File: src/rtl/pong_match_ctrl.sv
// pong_match_ctrl: match sequencing for the pong game.
// Button synchronisation, IDLE/SERVE/RALLY/POINT/OVER flow, scoring and winner.
// Build option: define MATCH_PAUSE_EN to enable the pause button (RALLY <-> PAUSE).
module pong_match_ctrl #(
    parameter int unsigned WIN_SCORE    = 7,
    parameter int unsigned SERVE_FRAMES = 60,
    parameter int unsigned POINT_FRAMES = 90
) (
    input  logic       clk,
    input  logic       not_rst,
    input  logic       frame_tick,
    input  logic       start_n,
    input  logic       pause_n,
    input  logic       miss_left,
    input  logic       miss_right,
    output logic       run,
    output logic       serve,
    output logic       serve_dir,
    output logic [3:0] score_left,
    output logic [3:0] score_right,
    output logic [1:0] winner,
    output logic [2:0] state
);

    typedef enum logic [2:0] {
        ST_IDLE  = 3'd0,
        ST_SERVE = 3'd1,
        ST_RALLY = 3'd2,
        ST_POINT = 3'd3,
        ST_OVER  = 3'd4,
        ST_PAUSE = 3'd5
    } state_t;

    localparam logic [3:0] WIN        = 4'(WIN_SCORE);
    localparam logic [7:0] SERVE_LAST = 8'(SERVE_FRAMES - 1);
    localparam logic [7:0] POINT_LAST = 8'(POINT_FRAMES - 1);

    state_t     r_state;
    state_t     w_next;
    logic       r_start_s1;
    logic       r_start_s2;
    logic       r_start_d;
    logic       w_start_evt;
    logic       w_pause_evt;
    logic [7:0] r_cnt;
    logic [3:0] r_score_l;
    logic [3:0] r_score_r;
    logic       r_serve_dir;
    logic       r_was_serve;
    logic       w_win_reached;

    // Start button: two-flop synchroniser plus a delay flop for press-edge detection
    always_ff @(posedge clk) begin
        if (!not_rst) begin
            r_start_s1 <= 1'b1;
            r_start_s2 <= 1'b1;
            r_start_d  <= 1'b1;
        end else begin
            r_start_s1 <= start_n;
            r_start_s2 <= r_start_s1;
            r_start_d  <= r_start_s2;
        end
    end

    assign w_start_evt = r_start_d & ~r_start_s2;

`ifdef MATCH_PAUSE_EN
    logic r_pause_s1;
    logic r_pause_s2;
    logic r_pause_d;

    // Pause button: same synchroniser and press-edge detection as start
    always_ff @(posedge clk) begin
        if (!not_rst) begin
            r_pause_s1 <= 1'b1;
            r_pause_s2 <= 1'b1;
            r_pause_d  <= 1'b1;
        end else begin
            r_pause_s1 <= pause_n;
            r_pause_s2 <= r_pause_s1;
            r_pause_d  <= r_pause_s2;
        end
    end

    assign w_pause_evt = r_pause_d & ~r_pause_s2;
`else
    logic w_pause_unused;
    assign w_pause_unused = pause_n;
    assign w_pause_evt    = 1'b0;
`endif

    assign w_win_reached = (r_score_l == WIN) || (r_score_r == WIN);

    // State register
    always_ff @(posedge clk) begin
        if (!not_rst) r_state <= ST_IDLE;
        else          r_state <= w_next;
    end

    // Next-state logic; a tick that ends SERVE/POINT is consumed by the state it ends
    always_comb begin
        w_next = r_state;
        case (r_state)
            ST_IDLE:  if (w_start_evt) w_next = ST_SERVE;
            ST_SERVE: if (frame_tick && r_cnt == SERVE_LAST) w_next = ST_RALLY;
            ST_RALLY: begin
                if (miss_left && miss_right)      w_next = ST_SERVE;
                else if (miss_left || miss_right) w_next = ST_POINT;
                else if (w_pause_evt)             w_next = ST_PAUSE;
            end
            ST_POINT: if (frame_tick && r_cnt == POINT_LAST)
                          w_next = w_win_reached ? ST_OVER : ST_SERVE;
            ST_OVER:  if (w_start_evt) w_next = ST_SERVE;
            ST_PAUSE: if (w_pause_evt) w_next = ST_RALLY;
            default:  w_next = ST_IDLE;
        endcase
    end

    // Frame counter, scores, serve direction and serve-entry tracking
    always_ff @(posedge clk) begin
        if (!not_rst) begin
            r_cnt       <= '0;
            r_score_l   <= '0;
            r_score_r   <= '0;
            r_serve_dir <= 1'b1;
            r_was_serve <= 1'b0;
        end else begin
            r_was_serve <= (r_state == ST_SERVE);
            if (w_next != r_state)
                r_cnt <= '0;
            else if (frame_tick && (r_state == ST_SERVE || r_state == ST_POINT))
                r_cnt <= r_cnt + 8'd1;
            if (r_state == ST_RALLY && miss_left && !miss_right) begin
                if (r_score_r != WIN) r_score_r <= r_score_r + 4'd1;
                r_serve_dir <= 1'b0;
            end
            if (r_state == ST_RALLY && miss_right && !miss_left) begin
                if (r_score_l != WIN) r_score_l <= r_score_l + 4'd1;
                r_serve_dir <= 1'b1;
            end
            if (r_state == ST_OVER && w_start_evt) begin
                r_score_l   <= '0;
                r_score_r   <= '0;
                r_serve_dir <= 1'b1;
            end
        end
    end

    // Outputs decoded from state and registers
    always_comb begin
        run         = (r_state == ST_RALLY);
        serve       = (r_state == ST_SERVE) && !r_was_serve;
        serve_dir   = r_serve_dir;
        score_left  = r_score_l;
        score_right = r_score_r;
        state       = r_state;
        winner      = 2'b00;
        if (r_state == ST_OVER) winner = {r_score_r == WIN, r_score_l == WIN};
    end

endmodule

File: config.mk
export PLATFORM = ihp-sg13g2
export DESIGN_NAME = pong_match_ctrl
export DESIGN_NICKNAME = d
export VERILOG_FILES = /design/src/rtl/pong_match_ctrl.sv
export SDC_FILE = /design/constraint.sdc
export NUM_CORES = 1
export LEC_CHECK = 0
export BUFFER_PORTS_ARGS = -buffer_cell sg13g2_buf_2
export CAP_MARGIN = 10
export CORE_UTILIZATION = 50
export DETAILED_ROUTE_END_ITERATION = 8
export MAX_ROUTING_LAYER = Metal4
export PLACE_DENSITY = 0.76
export SYNTH_ARGS = -nofsm -noshare
export SYNTH_HDL_FRONTEND = slang
export SYNTH_SLANG_ARGS = --single-unit
export TNS_END_PERCENT = 30
File: constraint.sdc
create_clock -name clk -period 0.9 [get_ports clk]
set_input_delay 0.135 -clock clk [delete_from_list [all_inputs] [get_ports clk]]
set_output_delay 0.135 -clock clk [all_outputs]
set_load 0.01 [all_outputs]
# Word-level counts from Yosys, hierarchy flattened
# Cells that the tools add are included.
# Widths: inputs -> output; s select.
dict set report word_totals {
  ff_bits 24
  elab_cells 58
  out_inout_bits 16
}
dict set report classes {
  bitwise 3
  n_eq_ne 12
  n_mux 8
  addsub 3
  reduce_logical 23
}
# op count
set op_table {}
lappend op_table {{$mux 3} 6}
lappend op_table {{$pmux 3 s5} 1}
lappend op_table {{$logic_and 1x1->1} 10}
lappend op_table {{$add 4x1->4 const B} 2}
lappend op_table {{$add 8x1->8 const B} 1}
lappend op_table {{$eq 4x3->1 const B} 2}
lappend op_table {{$eq 8x6->1 const B} 1}
lappend op_table {{$eq 8x7->1 const B} 1}
lappend op_table {{$ne 4x3->1 const B} 2}
lappend op_table {{$eq 3x2->1 const B} 2}
lappend op_table {{$eq 3x3->1 const B} 2}
lappend op_table {{$reduce_or 2->1} 3}
lappend op_table {{$reduce_and 2->1} 2}
lappend op_table {{$eq 3x1->1 const B} 1}
lappend op_table {{$logic_not 1->1} 3}
lappend op_table {{$logic_not 3->1} 1}
lappend op_table {{$logic_or 1x1->1} 3}
lappend op_table {{$ne 3x3->1} 1}
lappend op_table {{$reduce_or 3->1} 1}
lappend op_table {{$mux 2} 1}
lappend op_table {{$not 1->1} 2}
lappend op_table {{$and 1x1->1} 1}

# Depth between registers and ports, before layout
# Gate-level depths: netlist (run 1).
dict set report depth {
  ltp_word 7
  mapped_depth 7
  depth_no_buf 5
}

# Least setup slack after synthesis (run 1)
# No wires, ideal clock.
dict set report synth_path {
  path_type {reg-to-reg}
  start {register r_state[1] (netlist: state[1])}
  end {register r_cnt[0]}
  n_path_buf 1
  path_stages_with_launch 7
  setup_time_ps 121
  period_less_slack_ps 995
  t_arrival_ps 874
  path_slack_ps -95
  required_ps 779
  cell_sequence {dfrbpq_1 nor2b_2 o21ai_1 a221oi_1 nand3_1 buf_4 nor2_1}
}
dict set report synth_between {
  elab_chain_cells 5
}
# item line_no
set synth_lines {}
lappend synth_lines {{start: declaration} 38} ;# state_t r_state;
lappend synth_lines {{start signal: assignment} 97} ;# else r_state <= w_next;
lappend synth_lines {{$eq 3x3->1, or another cell as far along} 103} ;# case (r_state)
lappend synth_lines {{$reduce_or 2->1 (no line) or $mux 3 (tied branches)} -}
lappend synth_lines {{$pmux 3 s5} 103}
lappend synth_lines {{$ne 3x3->1} 129} ;# if (w_next != r_state)
lappend synth_lines {{$reduce_or 2->1 (no line)} -}
lappend synth_lines {{end signal: assignment} 132} ;# r_cnt <= r_cnt + 8'd1;
lappend synth_lines {{end: declaration} 45} ;# logic [7:0] r_cnt;
# Parallel ways exist; a longest one is shown, timed or not.
# A chain may end at the register's enable or synchronous reset.

# Worst setup path after layout (run 1)
dict set report layout_path {
  start {register r_cnt[4]}
  end {register r_cnt[6]}
}
dict set report layout_between {
  elab_chain_cells 6
}
# item line_no
set layout_lines {}
lappend layout_lines {{$eq 8x6->1 or $eq 8x7->1 (tied branches)} {105, 111}}
lappend layout_lines {{$logic_and 1x1->1 (on tied branches)} {105, 111}}
lappend layout_lines {{$mux 3 (on tied branches)} {105, 111}}
lappend layout_lines {{$pmux 3 s5} 103}
lappend layout_lines {{$ne 3x3->1} 129}
lappend layout_lines {{$reduce_or 2->1 (no line)} -}
# Parallel ways exist; a longest one is shown, timed or not.

==> flow_summary.toml, run 1 <==
[clock_network]
cts_hold_buf = 0
cts.clk_slew.worst_paths_ns = 0.08
cts.sinks = 24
htree_levels = 2
cts_tree = "done"
ctsRootBufferMaster = "buf_2"
insertion_delay_ns = 0.20
cts_made_buffers = 5
cts_buffer_depth = 2

[power]
peakVddDrop_mv = 5.66
power.leakage_nw = 91.6
power_density_nw_per_um2 = 582

[critical_path]
ff2ff_setup_slack_ns = -0.10
cp.buffers_inverters = 2
cp-end-kind = "register"
r2r-start = "r_cnt[4]"
crit_type = "reg -> reg"
crit_path_start_kind = "register"
slowest_delay_ns = 0.21
r2r_end = "r_cnt[6]"
path_max_fanout = 3
reg2regPathDepth = 7
crit_family = "simple AND/OR/NAND/NOR gates"
crit_chain = "nand2_2 -> buf_1 -> nor4_2 -> buf_1 -> nand2_2 -> xnor2_1 -> nor2_1"
slowest_stage = "dfrbpq_2"
required_ns = 0.97
worstPathArrival_ns = 1.07

[floorplan]
die-area_sq_um = 10600
core_area_sq_um = 4350
tap_cells = 0
start_util = 0.533
rows = 17
die_w_microns = 103
die_h_microns = 103
pin_count = 23

[route]
drtIter0Drc = 145
wl_microns = 4350
drtAntennaViolNets = 0
wire_per_inst_microns = 18.3
vias = 1203
drc_errors = 0
dr.pass1.iters = 4
avgViaCountPerCell = 5.08

[flow_run]
max-cap-violations = 0

[finish]
drive_gt1_frac = 0.308
final_net_count = 244
fin_cells = 237
num-fill-cells = 180
antenna_cells = 0
area_growth_pct = 38.6
postLayoutCellArea_sq_um = 3210

[status]
status = "complete, but fails checks"
violations = "setup timing"

[grt]
grt_max_degree = 9
grt_overflow = 0
grt_pass1_wl_microns = 7350
grt_pass1_vias = 1253
antenna_found_initial = 0
grt_usage = 0.0849

[sta]
period_share = 1.11
finalMaxSlewViolations = 0
drv_fanout = 0
maxSlewHeadroom = 0.927
rsz0062_at_grt = "true"
fin_worst_skew_ns = 0.0143
hold_violations = 0
fin_ws_ns = -0.103
period_minus_slack_ns = 1.00
tightest_slew_ns = 0.184
finalSetupViolations = 23
fmax_mhz = 997

[yosys]
seq_area_frac_synth = 0.507
yosys.area_share.simple = 0.335
synth_cell_types = 27
syn_area_sq_um = 2320
synth_compound_area_frac = 0.0704
yosys_warnings = 1
ys_seq_elements = 24
synthCells = 138
ys.flop_type = "dfrbpq_1"
synthXorXnorAreaFrac = 0.0501
synth.avg_cell_area_sq_um = 16.8
synth_comb_area_leader = "simple AND/OR/NAND/NOR gates"
synth_mux_area_frac = 0

[placed_design]
placed_cell_area_sq_um = 2920
dp_cells = 215
dpl.hpwl_microns = 3310
portBuffers = 21
place.gp.congestion = 0.538

[worst_hold_path]
hp-start = "start_n"
hold_path_depth = 2
holdPathEnd = "r_start_s1"
hold_path_class = "in -> reg"
-- how the worst max path moves through the flow --
stage | end | depth (start not counted) | start
after floorplan | score_right[2] | 5 | state[2]
after global placement | r_cnt[6] | 6 | state[0]
final | r_cnt[6] | 7 | r_cnt[4]
after CTS | r_cnt[7] | 5 | state[2]
after detailed placement | score_left[1] | 5 | state[0]
after global routing | r_cnt[6] | 7 | r_cnt[4]
-- final cells by class --
type                       instances  area [sq um]  share of cell area
tie                               24           174              0.0542
sequential                        24          1200               0.372
multi-input combinational        104          1130               0.352
clock buffer                       7          59.9              0.0186
inverter                           6          32.7              0.0102
timing repair buffer              72           621               0.193
-- metrics by stage --
step / hold slack, ns / total power, mW / setup WS (ns) / utilization / TNS, ns
3_3_place_gp: 0.255 / 1.53 / -0.0779 / 0.673 / -1.08
6_report: 0.0969 / 1.87 / -0.103 / 0.739 / -1.29
5_1_grt: 0.0747 / 1.94 / -0.185 / 0.739 / -2.87
2_1_floorplan: 0.208 / 1.50 / -0.0741 / - / -0.424
3_5_place_dp: 0.269 / 1.53 / -0.108 / 0.673 / -1.62
4_1_cts: 0.0885 / 1.87 / -0.0909 / 0.719 / -1.18
-- worst register-to-register path: cells and delay by family, from the launching register on --
kind / cells / stage delay [ns]
AND/OR/NAND/NOR: 4 / 0.35
XOR/XNOR: 1 / 0.10
buffers and inverters: 2 / 0.20
flip-flops: 1 / 0.21
-- cell usage in the layout (no fill, tap or decap), types with 5 or more instances in the layout --
cell type / instances
a21oi_1: 6
buf_1: 42
buf_2: 33
dfrbpq_1: 13
dfrbpq_2: 11
inv_1: 6
nand2_1: 11
nand2b_1: 9
nand3_1: 6
nor2_1: 13
nor2_2: 5
nor3_1: 6
nor3_2: 5
tiehi: 24
-- logic make-up after synthesis --
| group | count (synthesis) |
|---|---|
| flops | 24 |
| other cells | 1 |
| buf+inv | 9 |
| simple gates | 80 |
| xor+xnor | 8 |
| compound gates | 16 |
-- report_power, final --
part / total, mW / internal (mW) / switching (mW)
clock: 0.350 / 0.136 / 0.214
combinational: 0.0915 / 0.0376 / 0.0539
sequential: 1.43 / 1.42 / 0.00523
-- synth_stat cells, types with 3 or more instances --
cell type / instances / share of area
a21oi_1: 8 / 0.031
and3_1: 3 / 0.016
dfrbpq_1: 24 / 0.51
inv_1: 6 / 0.014
nand2_1: 14 / 0.044
nand2b_1: 9 / 0.035
nand3_1: 6 / 0.023
nor2_1: 17 / 0.053
nor2b_2: 3 / 0.016
nor3_1: 11 / 0.043
nor4_2: 4 / 0.038
o21ai_1: 4 / 0.016
or2_1: 3 / 0.012
xnor2_1: 4 / 0.025
xor2_1: 4 / 0.025
-- state kept, by name, summed over array words and instances, names as in the netlist --
name / flops
r_cnt: 8
r_start_d: 1
r_start_s1: 1
r_start_s2: 1
r_was_serve: 1
score_left: 4
score_right: 4
serve_dir: 1
state: 3
-- routing by layer --
layer / GRT usage / vias up / share of wire / wire length, microns
Metal4: 0.00322 / 0 / 0.044 / 193
Metal1: - / 660 / - / -
Metal5: - / - / 0 / 0
Metal3: 0.0791 / 36 / 0.36 / 1570
Metal2: 0.175 / 507 / 0.59 / 2590
-- what timing repair did --
action | in CTS | in global routing
pin swaps | 12 | 11
resized for setup | 19 | 12
setup buffers | 11 | 4
hold endpoints to repair | 0 | 0
endpoints found under the setup margin | 24 | 25
No activity file was read; power rests on OpenSTA's default activity.
==> run 2: changes to the inputs <==
--- a/config.mk
+++ b/config.mk
@@ -7,6 +7,7 @@
 export LEC_CHECK = 0
 export BUFFER_PORTS_ARGS = -buffer_cell sg13g2_buf_2
 export CAP_MARGIN = 10
+export CORE_ASPECT_RATIO = 1.2
 export CORE_UTILIZATION = 50
 export DETAILED_ROUTE_END_ITERATION = 8
 export MAX_ROUTING_LAYER = Metal4
==> run 2 against run 1 <==
Effect of this change: the flow still finishes with violations (setup timing); via count is 1.2% higher; hold slack better by 0.0019 ns; first-iteration DRC count is 50% lower; sequential cell count stayed put; critical path depth is 1 lower; global-route usage hardly changed; setup slack worse by 0.020 ns; design area is 1.5% lower; critical path type unchanged; critical endpoint is now r_cnt[0].
==> flow_summary.toml, run 2 (synthesis gave the netlist of run 1 again) <==
[status]
status = "complete, but fails checks"
violations = "setup timing"

[floorplan]
die_w_microns = 97.2
tap_cells = 0
core_area_sq_um = 4410
pin_count = 23
start_util = 0.525
rows = 19
die_h_microns = 110
die-area_sq_um = 10600

[grt]
grt_pass1_wl_microns = 7030
grt_overflow = 0
grt_max_degree = 9
antenna_found_initial = 0
grt_pass1_vias = 1152
grt_usage = 0.0848

[critical_path]
ff2ff_setup_slack_ns = -0.12
r2r-start = "state[1]"
slowest_stage = "dfrbpq_2"
worstPathArrival_ns = 1.10
required_ns = 0.98
crit_type = "reg -> reg"
crit_path_start_kind = "register"
r2r_end = "r_cnt[0]"
reg2regPathDepth = 6
slowest_delay_ns = 0.21
cp-end-kind = "register"
crit_chain = "nor2b_2 -> o21ai_1 -> a221oi_1 -> nand3_1 -> buf_8 -> nor2_2"
path_max_fanout = 8

[sta]
period_share = 1.14
drv_fanout = 0
fmax_mhz = 978
period_minus_slack_ns = 1.02
finalSetupViolations = 20
maxSlewHeadroom = 0.919
fin_worst_skew_ns = 0.00122
finalMaxSlewViolations = 0
tightest_slew_ns = 0.202
rsz0062_at_grt = "true"
hold_violations = 0
fin_ws_ns = -0.122

[power]
power.leakage_nw = 92.3
p_sw_frac = 0.144
pwr-share-clk = 0.229
power_density_nw_per_um2 = 626
p_comb_frac = 0.046
p_switching_uw = 284
internal-power_mw = 1.70
peakVddDrop_mv = 2.69
seqPwrFrac = 0.725

[clock_network]
cts_buffer_depth = 2
cts_made_buffers = 5
ctsRootBufferMaster = "buf_4"
cts.clk_slew.worst_paths_ns = 0.04
insertion_delay_ns = 0.19
cts.sinks = 24
cts_tree = "done"
htree_levels = 2
cts_hold_buf = 0

[placed_design]
place.gp.congestion = 0.546
placed_cell_area_sq_um = 2940
dp_slack_ns = -0.130
portBuffers = 21
dpl.hpwl_microns = 3370

[route]
avgViaCountPerCell = 5.30
wl_microns = 4310
dr.pass1.iters = 4
vias = 1218
drc_errors = 0
drtIter0Drc = 73
wire_per_inst_microns = 18.8
drtAntennaViolNets = 0

[finish]
utilization = 0.717
largest_register = "r_cnt"
final_cell_mix = "buf_1 (36), buf_2 (28), tiehi (24)"
final_net_count = 237
final_common_cell = "buf_1"
antenna_cells = 0
largest_reg_flops = 8
postLayoutCellArea_sq_um = 3160
num-fill-cells = 214
area_growth_pct = 36.5
drive_gt1_frac = 0.283

[worst_hold_path]
hp-start = "start_n"
holdPathEnd = "r_start_s1"
hold_path_class = "in -> reg"
hold_path_depth = 2

[flow_run]
max-cap-violations = 0
run 2: changes by cell type in the layout (fill, tap and decap cells not counted), sizes merged:
cell,previous run,this run
buf,79,72
run 2: worst max-delay path: cells and delay by family, from the launching register on:
family	cells	cell delay (ns)
simple gates	3	0.31
buf+inv	1	0.13
compound gates	2	0.27
flops	1	0.21
run 2: power by group through the flow:
stage	logic, mW	registers [mW]	clock network, mW
final	0.0907	1.44	0.453
after floorplan	0.0504	1.45	0
after global placement	0.0806	1.45	0
after detailed placement	0.0833	1.45	0
after CTS	0.0881	1.44	0.468
after global routing	0.101	1.43	0.525
run 2: routing by layer:
metal | track usage | vias up | routed length (microns)
Metal4 | 0 | 0 | 278
Metal1 | - | 650 | -
Metal2 | 0.180 | 509 | 2560
Metal3 | 0.0768 | 59 | 1480
Metal5 | - | - | 0
run 2: how the worst max path moves through the flow:
stage,start,endpoint,depth (start not counted)
6_report,state[1],r_cnt[0],6
5_1_grt,state[1],r_cnt[0],6
4_1_cts,state[1],r_cnt[0],6
3_5_place_dp,frame_tick,state[0],6
3_3_place_gp,frame_tick,state[0],6
2_1_floorplan,state[2],score_right[2],5
run 2: layout make-up:
cell class                      instances  area [sq um]  area share
Sequential cell                        24          1180       0.373
Multi-Input combinational cell        104          1130       0.356
Timing Repair Buffer                   65           562       0.178
Tie cell                               24           174      0.0550
Clock buffer                            7          87.1      0.0275
Inverter                                6          32.7      0.0103
run 2: stage by stage:
stage	setup TNS [ns]	total power, mW	hold slack, ns	instances
finish	-1.50	1.98	0.0988	230
CTS	-1.57	1.99	0.0942	230
floorplan	-0.424	1.50	0.208	161
global placement	-1.06	1.53	0.257	217
detailed placement	-1.59	1.54	0.262	217
global route	-3.37	2.06	0.0896	230
run 2: repair_timing:
item                                    in CTS  in global routing
endpoints found under the setup margin      24                 24
cloned                                       0                  0
pin swaps                                   15                  3
resized for setup                           18                  5
setup buffers                                6                  1
==> run 3: changes to the inputs <==
--- a/config.mk
+++ b/config.mk
@@ -5,13 +5,13 @@
 export SDC_FILE = /design/constraint.sdc
 export NUM_CORES = 1
 export LEC_CHECK = 0
+export ABC_AREA = 1
 export BUFFER_PORTS_ARGS = -buffer_cell sg13g2_buf_2
 export CAP_MARGIN = 10
-export CORE_ASPECT_RATIO = 1.2
 export CORE_UTILIZATION = 50
 export DETAILED_ROUTE_END_ITERATION = 8
 export MAX_ROUTING_LAYER = Metal4
-export PLACE_DENSITY = 0.76
+export PLACE_DENSITY = 0.77
 export SYNTH_ARGS = -nofsm -noshare
 export SYNTH_HDL_FRONTEND = slang
 export SYNTH_SLANG_ARGS = --single-unit
==> run 3 against run 2 <==
Effect of this change: the flow still finishes with violations (setup timing); total power is 3.8% lower; die area is 1.8% lower; first-iteration DRC count is 4.1% lower; sequential share of layout area is 2.4 points lower; via count is 11% higher; fmax is 1.2% higher; hold slack worse by 0.016 ns; synthesized cell count is 12% higher; critical path type unchanged; largest cell class unchanged.
==> flow_summary.toml, run 3 <==
[grt]
grt_usage = 0.0906
grt_pass1_vias = 1346
grt_pass1_wl_microns = 7580
antenna_found_initial = 0
grt_overflow = 0
grt_max_degree = 9

[yosys]
netlist_top_cells_count = "nor2_1 (26), dfrbpq_1 (24), inv_1 (22)"
seq_area_frac_synth = 0.520
synthCells = 155
synth_top_area_share = 0.520
synth.avg_cell_area_sq_um = 14.6
ys.flop_type = "dfrbpq_1"
synth_area_leader_cell = "dfrbpq_1"
yosysMostFrequentCell = "nor2_1"
synth_compound_area_frac = 0.0714
syn_area_sq_um = 2260
synth_mux_area_frac = 0
yosys.area_share.simple = 0.312
ys_seq_elements = 24
synth_top_cells_by_area = "dfrbpq_1 (52%), nor2_1 (8.3%), nand2_1 (6.7%)"
yosys_warnings = 1
synth_cell_types = 24
synthXorXnorAreaFrac = 0.0321
synth_comb_area_leader = "simple AND/OR/NAND/NOR gates"

[sta]
finalMaxSlewViolations = 0
maxSlewHeadroom = 0.935
hold_violations = 0
finalSetupViolations = 24
period_minus_slack_ns = 1.01
tightest_slew_ns = 0.164
fmax_mhz = 990
setup_tns_ns = -1.57
period_share = 1.12
fin_ws_ns = -0.110
holdWs_ns = 0.0829
rsz0062_at_grt = "true"
fin_worst_skew_ns = 0.0153
drv_fanout = 0

[floorplan]
die_w_microns = 102
die-area_sq_um = 10500
die_h_microns = 102
core_area_sq_um = 4290
start_util = 0.527
rows = 17
pin_count = 23
tap_cells = 0

[placed_design]
dp_slack_ns = -0.0953
placed_cell_area_sq_um = 2980
dp_cells = 247
place.gp.congestion = 0.621
portBuffers = 21
dpl.hpwl_microns = 3350

[critical_path]
crit_type = "reg -> reg"
ff2ff_setup_slack_ns = -0.11
r2r-start = "r_cnt[4]"
required_ns = 0.99
worstPathArrival_ns = 1.10
crit_path_start_kind = "register"
r2r_end = "r_cnt[7]"
cp-end-kind = "register"
path_max_fanout = 8
reg2regPathDepth = 9

[route]
wire_per_inst_microns = 18.0
dr.pass1.iters = 4
vias = 1346
drtAntennaViolNets = 0
avgViaCountPerCell = 4.93
drc_errors = 0
drtIter0Drc = 70
wl_microns = 4920

[worst_hold_path]
holdPathEnd = "r_start_s1"
hold_path_depth = 2
hold_path_class = "in -> reg"
hp-start = "start_n"

[clock_network]
ctsRootBufferMaster = "buf_2"
cts_buffer_depth = 2
cts.clk_slew.worst_paths_ns = 0.08
htree_levels = 2
cts_tree = "done"
cts_hold_buf = 0
cts.sinks = 24
insertion_delay_ns = 0.21
cts_made_buffers = 5

[power]
p_total_mw = 1.91
power_density_nw_per_um2 = 557
peakVddDrop_mv = 4.31
power.leakage_nw = 79.5

[finish]
antenna_cells = 0
final_common_cell = "buf_1"
largest_reg_flops = 8
utilization = 0.798
fin_cells = 273
postLayoutCellArea_sq_um = 3420
final_cell_mix = "buf_1 (59), buf_2 (31), tiehi (24)"
drive_gt1_frac = 0.341
largest_register = "r_cnt"
final_net_count = 279
area_growth_pct = 51.3

[status]
violations = "setup timing"
status = "complete, but fails checks"

[flow_run]
max-cap-violations = 0
-- run 3: cell count changes after synthesis, sizes merged, moves of 3 or more --
cell	before	now
or2	3	0
xor2	4	1
nor2	18	28
o21ai	4	7
inv	6	24
buf	3	0
nand2	14	22
nand3	6	10
and3	3	0
nor4	4	0
nand2b	11	4
-- run 3: cells by family (layout without fill, tap and decap cells) --
family                 Yosys count  in the layout
flip-flops                      24             24
other                            1             24
XOR/XNOR                         5              5
AO/OA/AOI/OAI                   17             17
buffers and inverters           24            119
AND/OR/NAND/NOR                 84             84
-- run 3: power breakdown --
group | switching, mW | total (mW) | internal (mW)
Sequential | 0.00471 | 1.43 | 1.42
Combinational | 0.0532 | 0.0937 | 0.0405
Clock | 0.237 | 0.386 | 0.149
-- run 3: final cells by class --
type	instances	area, sq um
fillers	162	867
clock buffers	8	67.1
multi-input cells	106	1080
repair buffers	87	751
tie cells	24	174
inverters	24	149
flip-flops and latches	24	1200
-- run 3: layer usage --
layer / track usage / vias up / routed length (microns)
Metal3: 0.0928 / 46 / 1930
Metal5: - / - / 0
Metal2: 0.174 / 581 / 2720
Metal4: 0.00375 / 0 / 263
Metal1: - / 719 / -
-- run 3: timing repair --
| action | 4_1_cts | 5_1_grt |
|---|---|---|
| resized for setup | 26 | 33 |
| endpoints found under the setup margin | 24 | 24 |
| setup buffers | 13 | 10 |
| pin swaps | 13 | 18 |
-- run 3: how the worst max path moves through the flow --
| stage | slack, ns | start | end |
|---|---|---|---|
| final | -0.11 | r_cnt[4] | r_cnt[7] |
| after global routing | -0.19 | r_cnt[4] | r_cnt[7] |
| after CTS | -0.07 | r_cnt[0] | r_cnt[7] |
| after detailed placement | -0.1 | state[0] | score_right[1] |
| after global placement | -0.05 | state[0] | score_right[1] |
| after floorplan | -0.1 | state[1] | score_right[1] |
-- run 3: critical path: stages, from the launching register on --
cell      delay [ns]
dfrbpq_2        0.21
nand2_2         0.08
buf_1           0.09
nor3_2          0.09
nand3_1         0.14
nand2_1         0.06
nor2b_1         0.05
nand2_2         0.04
buf_8           0.08
nor2_1          0.04
